**src/rtl/ex_muldiv_unit_if.sv**
```systemverilog
// rtl/ex_muldiv_unit_if.sv - issue/result handshake bundle between EX and the mul/div unit
interface ex_muldiv_unit_if #(
  parameter int XLEN  = 32,
  parameter int TAG_W = 5
) ();
  logic             in_valid;
  logic             in_ready;
  logic [2:0]       op;
  logic [XLEN-1:0]  a;
  logic [XLEN-1:0]  b;
  logic [TAG_W-1:0] tag;
  logic             kill;
  logic             out_valid;
  logic             out_ready;
  logic [XLEN-1:0]  result;
  logic [TAG_W-1:0] out_tag;
  logic             busy;

  modport slave (
    input  in_valid, op, a, b, tag, kill, out_ready,
    output in_ready, out_valid, result, out_tag, busy
  );

  modport master (
    output in_valid, op, a, b, tag, kill, out_ready,
    input  in_ready, out_valid, result, out_tag, busy
  );
endinterface

```
**src/rtl/ex_muldiv_unit.sv**
```systemverilog
// rtl/ex_muldiv_unit.sv - iterative RV32M multiply/divide unit for the execute stage
module ex_muldiv_unit #(
  parameter int XLEN     = 32,
  parameter int MUL_BITS = 1,
  parameter int TAG_W    = 5
) (
  input  logic               clk,
  input  logic               rst,
  ex_muldiv_unit_if.slave    io
);

  localparam int N_MUL = XLEN / MUL_BITS;
  localparam int N_DIV = XLEN;
  localparam int CNT_W = $clog2(XLEN) + 1;
  localparam logic [CNT_W-1:0] MUL_LAST = CNT_W'(N_MUL - 1);
  localparam logic [CNT_W-1:0] DIV_LAST = CNT_W'(N_DIV - 1);
  localparam logic [XLEN-1:0]  MOST_NEG = {1'b1, {(XLEN-1){1'b0}}};

  localparam logic [2:0] OP_MUL    = 3'b000;
  localparam logic [2:0] OP_MULH   = 3'b001;
  localparam logic [2:0] OP_MULHU  = 3'b011;
  localparam logic [2:0] OP_DIV    = 3'b100;
  localparam logic [2:0] OP_DIVU   = 3'b101;
  localparam logic [2:0] OP_REM    = 3'b110;
  localparam logic [2:0] OP_REMU   = 3'b111;

  typedef enum logic [1:0] {
    S_IDLE,
    S_CALC,
    S_DONE
  } state_e;

  state_e            state_q, state_d;
  logic [2:0]        op_q, op_d;
  logic [TAG_W-1:0]  tag_q, tag_d;
  logic [XLEN-1:0]   opnd_q, opnd_d;
  logic [2*XLEN-1:0] acc_q, acc_d;
  logic              neg_q, neg_d;
  logic [CNT_W-1:0]  cnt_q, cnt_d;
  logic [XLEN-1:0]   result_q, result_d;

  logic              is_div_in;
  logic              sgn_a_in, sgn_b_in;
  logic              neg_a_in, neg_b_in;
  logic [XLEN-1:0]   mag_a_in, mag_b_in;
  logic              div_zero_in, div_ovf_in;
  logic [XLEN-1:0]   special_res;

  always_comb begin
    is_div_in   = io.op[2];
    sgn_a_in    = !(io.op == OP_MULHU || io.op == OP_DIVU || io.op == OP_REMU);
    sgn_b_in    = (io.op == OP_MUL) || (io.op == OP_MULH) ||
                  (io.op == OP_DIV) || (io.op == OP_REM);
    neg_a_in    = sgn_a_in && io.a[XLEN-1];
    neg_b_in    = sgn_b_in && io.b[XLEN-1];
    mag_a_in    = neg_a_in ? -io.a : io.a;
    mag_b_in    = neg_b_in ? -io.b : io.b;
    div_zero_in = is_div_in && (io.b == '0);
    div_ovf_in  = ((io.op == OP_DIV) || (io.op == OP_REM)) &&
                  (io.a == MOST_NEG) && (io.b == '1);
    // op[1] separates REM/REMU from DIV/DIVU
    if (io.op[1]) special_res = div_zero_in ? io.a : '0;
    else          special_res = div_zero_in ? '1 : io.a;
  end

  // acc_q holds {high partial product, unconsumed multiplier} or {remainder, dividend/quotient}
  logic [XLEN+MUL_BITS-1:0] pp;
  logic [XLEN+MUL_BITS-1:0] mul_sum;
  logic [2*XLEN-1:0]        mul_step;
  logic [XLEN:0]            div_diff;
  logic [2*XLEN-1:0]        div_step;
  logic [2*XLEN-1:0]        step;
  logic [2*XLEN-1:0]        mul_full;
  logic [XLEN-1:0]          div_sel;
  logic [XLEN-1:0]          fin;
  logic [CNT_W-1:0]         last;

  always_comb begin
    pp = '0;
    for (int i = 0; i < MUL_BITS; i++) begin
      if (acc_q[i]) pp = pp + ({{MUL_BITS{1'b0}}, opnd_q} << i);
    end
    mul_sum  = {{MUL_BITS{1'b0}}, acc_q[2*XLEN-1:XLEN]} + pp;
    mul_step = {mul_sum, acc_q[XLEN-1:MUL_BITS]};

    div_diff = acc_q[2*XLEN-1:XLEN-1] - {1'b0, opnd_q};
    if (div_diff[XLEN]) div_step = {acc_q[2*XLEN-2:0], 1'b0};
    else                div_step = {div_diff[XLEN-1:0], acc_q[XLEN-2:0], 1'b1};

    step     = op_q[2] ? div_step : mul_step;
    mul_full = neg_q ? -step : step;
    div_sel  = op_q[1] ? step[2*XLEN-1:XLEN] : step[XLEN-1:0];
    if (op_q[2])              fin = neg_q ? -div_sel : div_sel;
    else if (op_q == OP_MUL)  fin = mul_full[XLEN-1:0];
    else                      fin = mul_full[2*XLEN-1:XLEN];

    last = op_q[2] ? DIV_LAST : MUL_LAST;
  end

  always_comb begin
    state_d  = state_q;
    op_d     = op_q;
    tag_d    = tag_q;
    opnd_d   = opnd_q;
    acc_d    = acc_q;
    neg_d    = neg_q;
    cnt_d    = cnt_q;
    result_d = result_q;

    case (state_q)
      S_IDLE: begin
        if (io.in_valid && !io.kill) begin
          op_d   = io.op;
          tag_d  = io.tag;
          cnt_d  = '0;
          neg_d  = (io.op == OP_REM) ? neg_a_in : (neg_a_in ^ neg_b_in);
          opnd_d = is_div_in ? mag_b_in : mag_a_in;
          acc_d  = {{XLEN{1'b0}}, (is_div_in ? mag_a_in : mag_b_in)};
          if (div_zero_in || div_ovf_in) begin
            result_d = special_res;
            state_d  = S_DONE;
          end else begin
            state_d  = S_CALC;
          end
        end
      end
      S_CALC: begin
        acc_d = step;
        cnt_d = cnt_q + CNT_W'(1);
        if (cnt_q == last) begin
          result_d = fin;
          state_d  = S_DONE;
        end
      end
      S_DONE: begin
        if (io.out_ready) state_d = S_IDLE;
      end
      default: state_d = S_IDLE;
    endcase

    // a flush beats both a pending accept and a consuming out_ready
    if (io.kill) state_d = S_IDLE;
  end

  always_ff @(posedge clk or posedge rst) begin
    if (rst) begin
      state_q  <= S_IDLE;
      op_q     <= '0;
      tag_q    <= '0;
      opnd_q   <= '0;
      acc_q    <= '0;
      neg_q    <= 1'b0;
      cnt_q    <= '0;
      result_q <= '0;
    end else begin
      state_q  <= state_d;
      op_q     <= op_d;
      tag_q    <= tag_d;
      opnd_q   <= opnd_d;
      acc_q    <= acc_d;
      neg_q    <= neg_d;
      cnt_q    <= cnt_d;
      result_q <= result_d;
    end
  end

  assign io.in_ready  = (state_q == S_IDLE);
  assign io.busy      = (state_q != S_IDLE);
  assign io.out_valid = (state_q == S_DONE);
  assign io.result    = result_q;
  assign io.out_tag   = tag_q;

endmodule

```
**src/flat_wrapper.sv**
```systemverilog
// flat-port wrapper written by rule: the top's interface ports become plain ports
module ex_muldiv_unit_flat 
#(
  parameter int XLEN     = 32,
  parameter int MUL_BITS = 1,
  parameter int TAG_W    = 5
)
  (clk, rst, io_in_valid, io_op, io_a, io_b, io_tag, io_kill, io_out_ready, io_in_ready, io_out_valid, io_result, io_out_tag, io_busy);
  ex_muldiv_unit_if #(.XLEN(XLEN), .TAG_W(TAG_W)) io_i ();
  input  logic clk;
  input  logic rst;
  input wire logic [$bits(io_i.in_valid)-1:0] io_in_valid;
  input wire logic [$bits(io_i.op)-1:0] io_op;
  input wire logic [$bits(io_i.a)-1:0] io_a;
  input wire logic [$bits(io_i.b)-1:0] io_b;
  input wire logic [$bits(io_i.tag)-1:0] io_tag;
  input wire logic [$bits(io_i.kill)-1:0] io_kill;
  input wire logic [$bits(io_i.out_ready)-1:0] io_out_ready;
  output wire logic [$bits(io_i.in_ready)-1:0] io_in_ready;
  output wire logic [$bits(io_i.out_valid)-1:0] io_out_valid;
  output wire logic [$bits(io_i.result)-1:0] io_result;
  output wire logic [$bits(io_i.out_tag)-1:0] io_out_tag;
  output wire logic [$bits(io_i.busy)-1:0] io_busy;
  assign io_i.in_valid = io_in_valid;
  assign io_i.op = io_op;
  assign io_i.a = io_a;
  assign io_i.b = io_b;
  assign io_i.tag = io_tag;
  assign io_i.kill = io_kill;
  assign io_i.out_ready = io_out_ready;
  assign io_in_ready = io_i.in_ready;
  assign io_out_valid = io_i.out_valid;
  assign io_result = io_i.result;
  assign io_out_tag = io_i.out_tag;
  assign io_busy = io_i.busy;
  ex_muldiv_unit #(.XLEN(XLEN), .MUL_BITS(MUL_BITS), .TAG_W(TAG_W)) u_core (.clk(clk), .rst(rst), .io(io_i));
endmodule
```
**config.mk**
```make
export PLATFORM = ihp-sg13g2
export DESIGN_NAME = ex_muldiv_unit_flat
export DESIGN_NICKNAME = d
export VERILOG_FILES = /design/src/rtl/ex_muldiv_unit_if.sv /design/src/rtl/ex_muldiv_unit.sv /design/src/flat_wrapper.sv
export SDC_FILE = /design/constraint.sdc
export NUM_CORES = 1
export LEC_CHECK = 0
export BUFFER_PORTS_ARGS = -buffer_cell sg13g2_buf_2
export CAP_MARGIN = 0
export CORE_ASPECT_RATIO = 0.7
export CORE_MARGIN = 24
export CORE_UTILIZATION = 35
export CTS_CLUSTER_SIZE = 8
export DETAILED_ROUTE_END_ITERATION = 7
export SYNTH_ARGS = -nofsm -noshare
export SYNTH_HDL_FRONTEND = slang
export SYNTH_SLANG_ARGS = --single-unit
```
**constraint.sdc**
```tcl
create_clock -name clk -period 3 [get_ports clk]
set_input_delay 0 -clock clk [delete_from_list [all_inputs] [get_ports clk]]
set_output_delay 0 -clock clk [all_outputs]
set_load 0.02 [all_outputs]
```
-- Word level (Yosys, flattened, before mapping)
Cells that the tools add are included.
- add/sub/neg operators: 7
- equality and inequality tests: 17
- mux-type cells: 30
- bitwise gates (word level): 1
- reductions and logical operators: 25
- operators with widths (operator ; count):
    two-way mux 32 bit ; 15
    two-way mux 64 bit ; 4
    one-hot mux 64 bit (2 select lines) ; 1
    negator 32 bit ; 3
    equality test 32 bit (second input constant) ; 2
    negator 64 bit ; 1
    one-hot mux 32 bit (2 select lines) ; 1
    adder 32 x 32 -> 33 bit ; 1
    subtractor 33 x 32 -> 33 bit ; 1
    logical NOT 32 bit ; 1
    equality test 3 bit (second input constant) ; 4
    one-hot mux 6 bit (2 select lines) ; 1
    two-way mux 2 bit ; 5
    logical OR 1 bit ; 7
    adder 6 x 1 -> 6 bit (second input constant) ; 1
    equality test 6 x 5 -> 1 bit (second input constant) ; 1
    logical AND 1 bit ; 6
    logical NOT 3 bit ; 2
    two-way mux 6 bit ; 1
    inequality test 2 x 1 -> 1 bit (second input constant) ; 3
    inequality test 3 x 2 -> 1 bit (second input constant) ; 2
    one-hot mux 2 bit (3 select lines) ; 1
    AND reduction 2 bit ; 2
    AND reduction 4 bit ; 1
    11 further kinds ; 13
- register bits after elaboration: 145
- input port bits: 77

-- Longest topological paths before layout
- depth after elaboration: 9
- mapped depth: 30
- gate-level depth less buffers: 17

-- Least setup slack after synthesis
Ideal clock, no wire load.
- path type: register -> register
- start: register u_core.acc_q[32]
- end: register u_core.result_q[28], in the netlist u_core.io.result[28]
- library setup time: 138 ps
- arrival time: 2980 ps
- data required time: 2862 ps
- slack: -118 ps
- stages on the path, launching flop included: 28
- path buffers: 10
- clock period less this slack: 3118 ps
- cells stage by stage: dfrbpq_1 -> buf_8 -> nand2b_2 -> a221oi_1 -> or3_1 -> buf_8 -> a21o_1 -> buf_4 -> nand2_2 -> a22oi_1 -> buf_2 -> and4_1 -> buf_2 -> a221oi_1 -> buf_2 -> or4_1 -> or3_1 -> buf_4 -> nor4_2 -> buf_4 -> nand4_1 -> buf_4 -> a221oi_1 -> buf_4 -> nor2_2 -> nor4_2 -> nor3_1 -> a221oi_1
- longest elaborated chain between the ends: 9
- RTL lines (item ; RTL line ; text):
    start: declaration ; ex_muldiv_unit.sv:37 ; logic [2*XLEN-1:0] acc_q, acc_d;
    start signal: assignment ; ex_muldiv_unit.sv:151 ; acc_q <= '0;
    start signal: assignment ; ex_muldiv_unit.sv:160 ; acc_q <= acc_d;
    subtractor 33 x 32 -> 33 bit ; ex_muldiv_unit.sv:86 ; div_diff = acc_q[2*XLEN-1:XLEN-1] - {1'b0, opnd_q};
    two-way mux 64 bit ; ex_muldiv_unit.sv:87 ; if (div_diff[XLEN]) div_step = {acc_q[2*XLEN-2:0], 1'b0};
    two-way mux 64 bit * ; ex_muldiv_unit.sv:90 ; step = op_q[2] ? div_step : mul_step;
    negator 64 bit / two-way mux 32 bit (equally long branches) ; ex_muldiv_unit.sv:91, ex_muldiv_unit.sv:92 ;
    two-way mux 64 bit / negator 32 bit (equally long branches) ; ex_muldiv_unit.sv:91, ex_muldiv_unit.sv:93 ;
    two-way mux 32 bit, on equally long branches ; ex_muldiv_unit.sv:94, ex_muldiv_unit.sv:93 ;
    two-way mux 32 bit * ; ex_muldiv_unit.sv:93 ; if (op_q[2]) fin = neg_q ? -div_sel : div_sel;
    two-way mux 32 bit * ; ex_muldiv_unit.sv:130 ; if (cnt_q == last) begin
    one-hot mux 32 bit (2 select lines) * ; ex_muldiv_unit.sv:110 ; case (state_q)
    end signal: assignment ; ex_muldiv_unit.sv:163 ; result_q <= result_d;
    end: declaration ; ex_muldiv_unit.sv:40 ; logic [XLEN-1:0] result_q, result_d;
Mark *: on every way between the ends. The rest lies on a longest branch, timed or not. The select of a mux whose other input is x is not followed.
A chain may end at the register's enable or synchronous reset.

-- Final worst setup path
- start: register u_core.acc_q[44]
- end: register u_core.result_q[22], in the netlist u_core.io.result[22]
The elaborated chain is that of the path after synthesis.

==> out/summary.md <==
Critical hold path startpoint: io_b[12]. Entering global routing, the biggest net connects 17 pins. VDD sags by at most 11900 µV. In this run the critical register-to-register path is launched from u_core.acc_q[44]. The number of cells on the worst reg-to-reg path is 21.

After the first detailed-routing iteration, the DRC count stood at 1674. The setup violation total in the final timing report was 30. For this design the ratio of total power to cell area is 462.8 nW/µm².

The run gives 1 as the max-fanout violation count. The tree is rooted in a sg13g2_buf_16. The cell type with the largest total area after synthesis was sg13g2_dfrbpq_1.

The run gives 0 as the number of hold violations in the final report. Excluding fillers, the count of instances in the completed layout stands at 4047. Summed over all failing endpoints, the final setup total negative slack is -7.651 ns. The layout has 6433 filler cells.

The required time at the worst-slack endpoint is 3.17 ns, and the die height is 318.1 µm. For the worst hold margin, the log shows 0.04488 ns. In this run the static leakage power is 3.744 µW. Number of storage elements in the synthesis netlist: 145.

The worst hold path passes through 4 cells. At the end of routability-driven placement, the weighted congestion stood at 0.5290. The average wire per standard cell works out to 28.45 µm.

The via count of the first global-routing pass is 24900. Normalized max-slew margin: 81.78%. For the final standard cell area without fillers, the log shows 45890 µm².

The tools report the destination of the worst register-to-register timing path as u_core.io.result[22]. Sequential elements use 19.47% of the synthesized area. The library cell used most frequently in the layout, excluding fill and tap cells, is sg13g2_buf_1. The worst min-delay path endpoint was u_core.acc_q[12].

Total count of max-transition violations in the final report: 0. By area the synthesized netlist is led by sg13g2_dfrbpq_1 19%, sg13g2_o21ai_1 8.2%, sg13g2_nand2_1 7.0%. Global routing consumed, over all layers together, 10.39% of the routing resources. The max-cap check violation count came out at 0. The total vias in the final route was 25680; the area of all sequential standard cells was 7123 µm². The initialized floorplan defines 70 standard-cell rows.

The flow ran to the end, but the final reports show violations. For this run, the top clock speed supported by timing is 294.8 MHz. For the number of antenna violations at the first check in global routing, the log shows 0. Counting the buffers created by CTS gives 49. Number of nets produced by synthesis: 3242. TritonCTS built the clock tree. In this run the remaining antenna-violating nets after routing total 0.

Buffers placed on the I/O ports in this run total 116. The run gives 1 as the synthesis warning total. After the last flow step, the layout net total stands at 4111.

The clock latency reported for the late side of the worst-skew pair is 0.30 ns, and the cell area reported after detailed placement is 41600 µm². The setup slack on the worst flop-to-flop path came out at -0.39 ns. The post-detailed-route via-to-cell ratio was 6.345; the buffer depth of the longest clock path was 3. The tools report the total instance count after detailed placement as 3849. For the number of remaining DRC errors, the log shows 0. The starting utilization of the core area was 35.77%; the combined area of the multi-input logic cells was 25210 µm². The tools report the startpoint kind of the worst setup timing path as a flip-flop.

The mapped netlist covers 36480 µm². The share of the synthesized area in the top cell type is 19.47%. The design received a total of 0 well taps at floorplan. The total die area is 138000 µm². The post-synthesis cell type count is 38. At the pin with the least slew margin, the transition time is 0.4568 ns.

The number of I/O pins is 117, and the horizontal die dimension is 433.9 µm. The tightest min-delay check is of the in -> reg type. The clock-pin slew on the worst setup and hold paths is 0.02 ns. The core region is 102000 µm².

In this run the worst path has a maximum fanout of 4. Detailed placement finished with a half-perimeter wire length of 94.34 mm. The logs give 3165 for the number of standard cells after synthesis and -0.3916 ns for the final worst-path setup slack. For this block, the routed nets add up to 115.1 mm of wire.

0 antenna diodes ended up in the layout. The commonest register cell after synthesis is sg13g2_dfrbpq_1. Setup repair after global routing could not meet its margin everywhere. The type of the setup path with the least slack is reg -> reg. Data on the critical path arrives at its endpoint at 3.56 ns. After synthesis, the mean cell area works out to 11.53 µm². Sort of element at the end of the critical path: a flip-flop. The clock tree synthesis step divided the H-tree into 5 levels.

The checks that failed: max-fanout violations, negative setup slack. After layout, the minimum clock period comes to 3.392 ns. The ratio of cells with drive above 1 in the final layout works out to 12.48%. The final setup skew was 0.009713 ns. The post-route fraction of the period consumed by the critical path came out at 113.1%. In the layout the commonest cells are 953 x sg13g2_buf_1, 335 x sg13g2_nand2_1, 331 x sg13g2_o21ai_1, 300 x sg13g2_nor2_1, 258 x sg13g2_buf_2.

The first-pass GRT wire length was 171.8 mm. Compared with the post-synthesis result, the final layout area differs by 25.80%. The iteration count of the initial detailed-routing pass is 5. The remaining global-route overflow is 0, and the total clock sinks is 145.
[critical path, stage by stage (launching register included)]
cell	delay [ns]
sg13g2_dfrbpq_2	0.19
sg13g2_nand2b_1	0.10
sg13g2_a21o_1	0.13
sg13g2_or4_1	0.24
sg13g2_nor4_2	0.19
sg13g2_nand2_2	0.10
sg13g2_a22oi_1	0.15
sg13g2_buf_2	0.13
sg13g2_nand3_1	0.16
sg13g2_buf_1	0.14
sg13g2_a221oi_1	0.21
sg13g2_buf_2	0.14
sg13g2_nand4_1	0.10
sg13g2_o21ai_1	0.15
sg13g2_and4_2	0.27
sg13g2_buf_8	0.11
sg13g2_nand3b_1	0.12
sg13g2_o21ai_1	0.14
sg13g2_xor2_1	0.09
sg13g2_a221oi_1	0.21
sg13g2_a21oi_1	0.11
sg13g2_a21oi_1	0.09
[how the worst max path moves through the flow]
stage	slack [ns]	endpoint	from	cells past startpoint
after floorplan	-0.08	u_core.io.result[28]	u_core.acc_q[31]	27
after global placement	-0.61	u_core.io.result[31]	u_core.acc_q[0]	20
after detailed placement	-0.61	u_core.io.result[22]	u_core.acc_q[0]	20
after CTS	-0.25	u_core.io.result[29]	u_core.opnd_q[8]	22
after global routing	-0.64	u_core.io.result[30]	u_core.opnd_q[13]	22
final	-0.39	u_core.io.result[22]	u_core.acc_q[44]	21
[cell usage after synthesis (59+ instances only)]
| library cell | count |
|---|---|
| sg13g2_dfrbpq_1 | 145 |
| sg13g2_xnor2_1 | 123 |
| sg13g2_buf_1 | 315 |
| sg13g2_a22oi_1 | 93 |
| sg13g2_a21o_1 | 73 |
| sg13g2_inv_1 | 105 |
| sg13g2_nand2_1 | 353 |
| sg13g2_mux2_1 | 79 |
| sg13g2_a221oi_1 | 84 |
| sg13g2_a21oi_1 | 262 |
| sg13g2_buf_2 | 95 |
| sg13g2_nand3_1 | 84 |
| sg13g2_nor2_1 | 308 |
| sg13g2_o21ai_1 | 331 |
| sg13g2_and2_1 | 59 |
| sg13g2_nand2b_1 | 84 |
| sg13g2_nor3_1 | 103 |
[logic make-up after synthesis]
family,after synthesis,synth area share (%)
simple gates,1340,32.78
compound gates,845,23.48
buf+inv,573,12.79
xor+xnor,179,7.123
flops,145,19.47
mux,83,4.348
[area by class of cell]
type	instances	share of cell area [%]
flip-flops and latches	145	15.52
clock inverters	15	0.1779
multi-input cells	2447	54.93
repair buffers	1283	23.23
clock buffers	49	4.843
inverters	108	1.297
[where the power goes]
group,switching [µW],internal (µW),total (µW)
clock,961,2380,3340
combinational,7920,5910,13800
sequential,384,3680,4060
total,9260,12000,21200
[stage by stage]
step | total power [µW] | setup WS, ns | util [%]
CTS | 20340 | -0.2457 | 44.28
detailed placement | 16520 | -0.6056 | 40.79
global route | 22490 | -0.6379 | 45.00
floorplan | 12140 | -0.08183 | -
finish | 21240 | -0.3916 | 45.00
global placement | 16380 | -0.6128 | 40.79
[routing by layer]
| layer | track usage [%] | routed length, µm | vias to the layer above |
|---|---|---|---|
| Metal5 | 0.1607 | 719 | - |
| Metal4 | 0.2495 | 6135 | 45 |
| Metal3 | 19.27 | 57400 | 1057 |
| Metal2 | 22.05 | 50870 | 11860 |
| Metal1 | - | - | 12720 |
[timing repair]
action                     4_1_cts  5_1_grt
setup buffers                   93       62
gates resized for setup        109       91
hold buffers                    10        0
pin swaps                      124      107
setup endpoints to repair       32       39
hold endpoints to repair        10        0
[state kept, by name, indices dropped and copies added, names as in the netlist]
register / count
u_core.op_q: 3
u_core.state_q: 2
u_core.io.result: 32
u_core.opnd_q: 32
u_core.acc_q: 64
u_core.neg_q: 1
u_core.io.out_tag: 5
u_core.cnt_q: 6
Note: power is estimated with default switching activity, not from simulation.
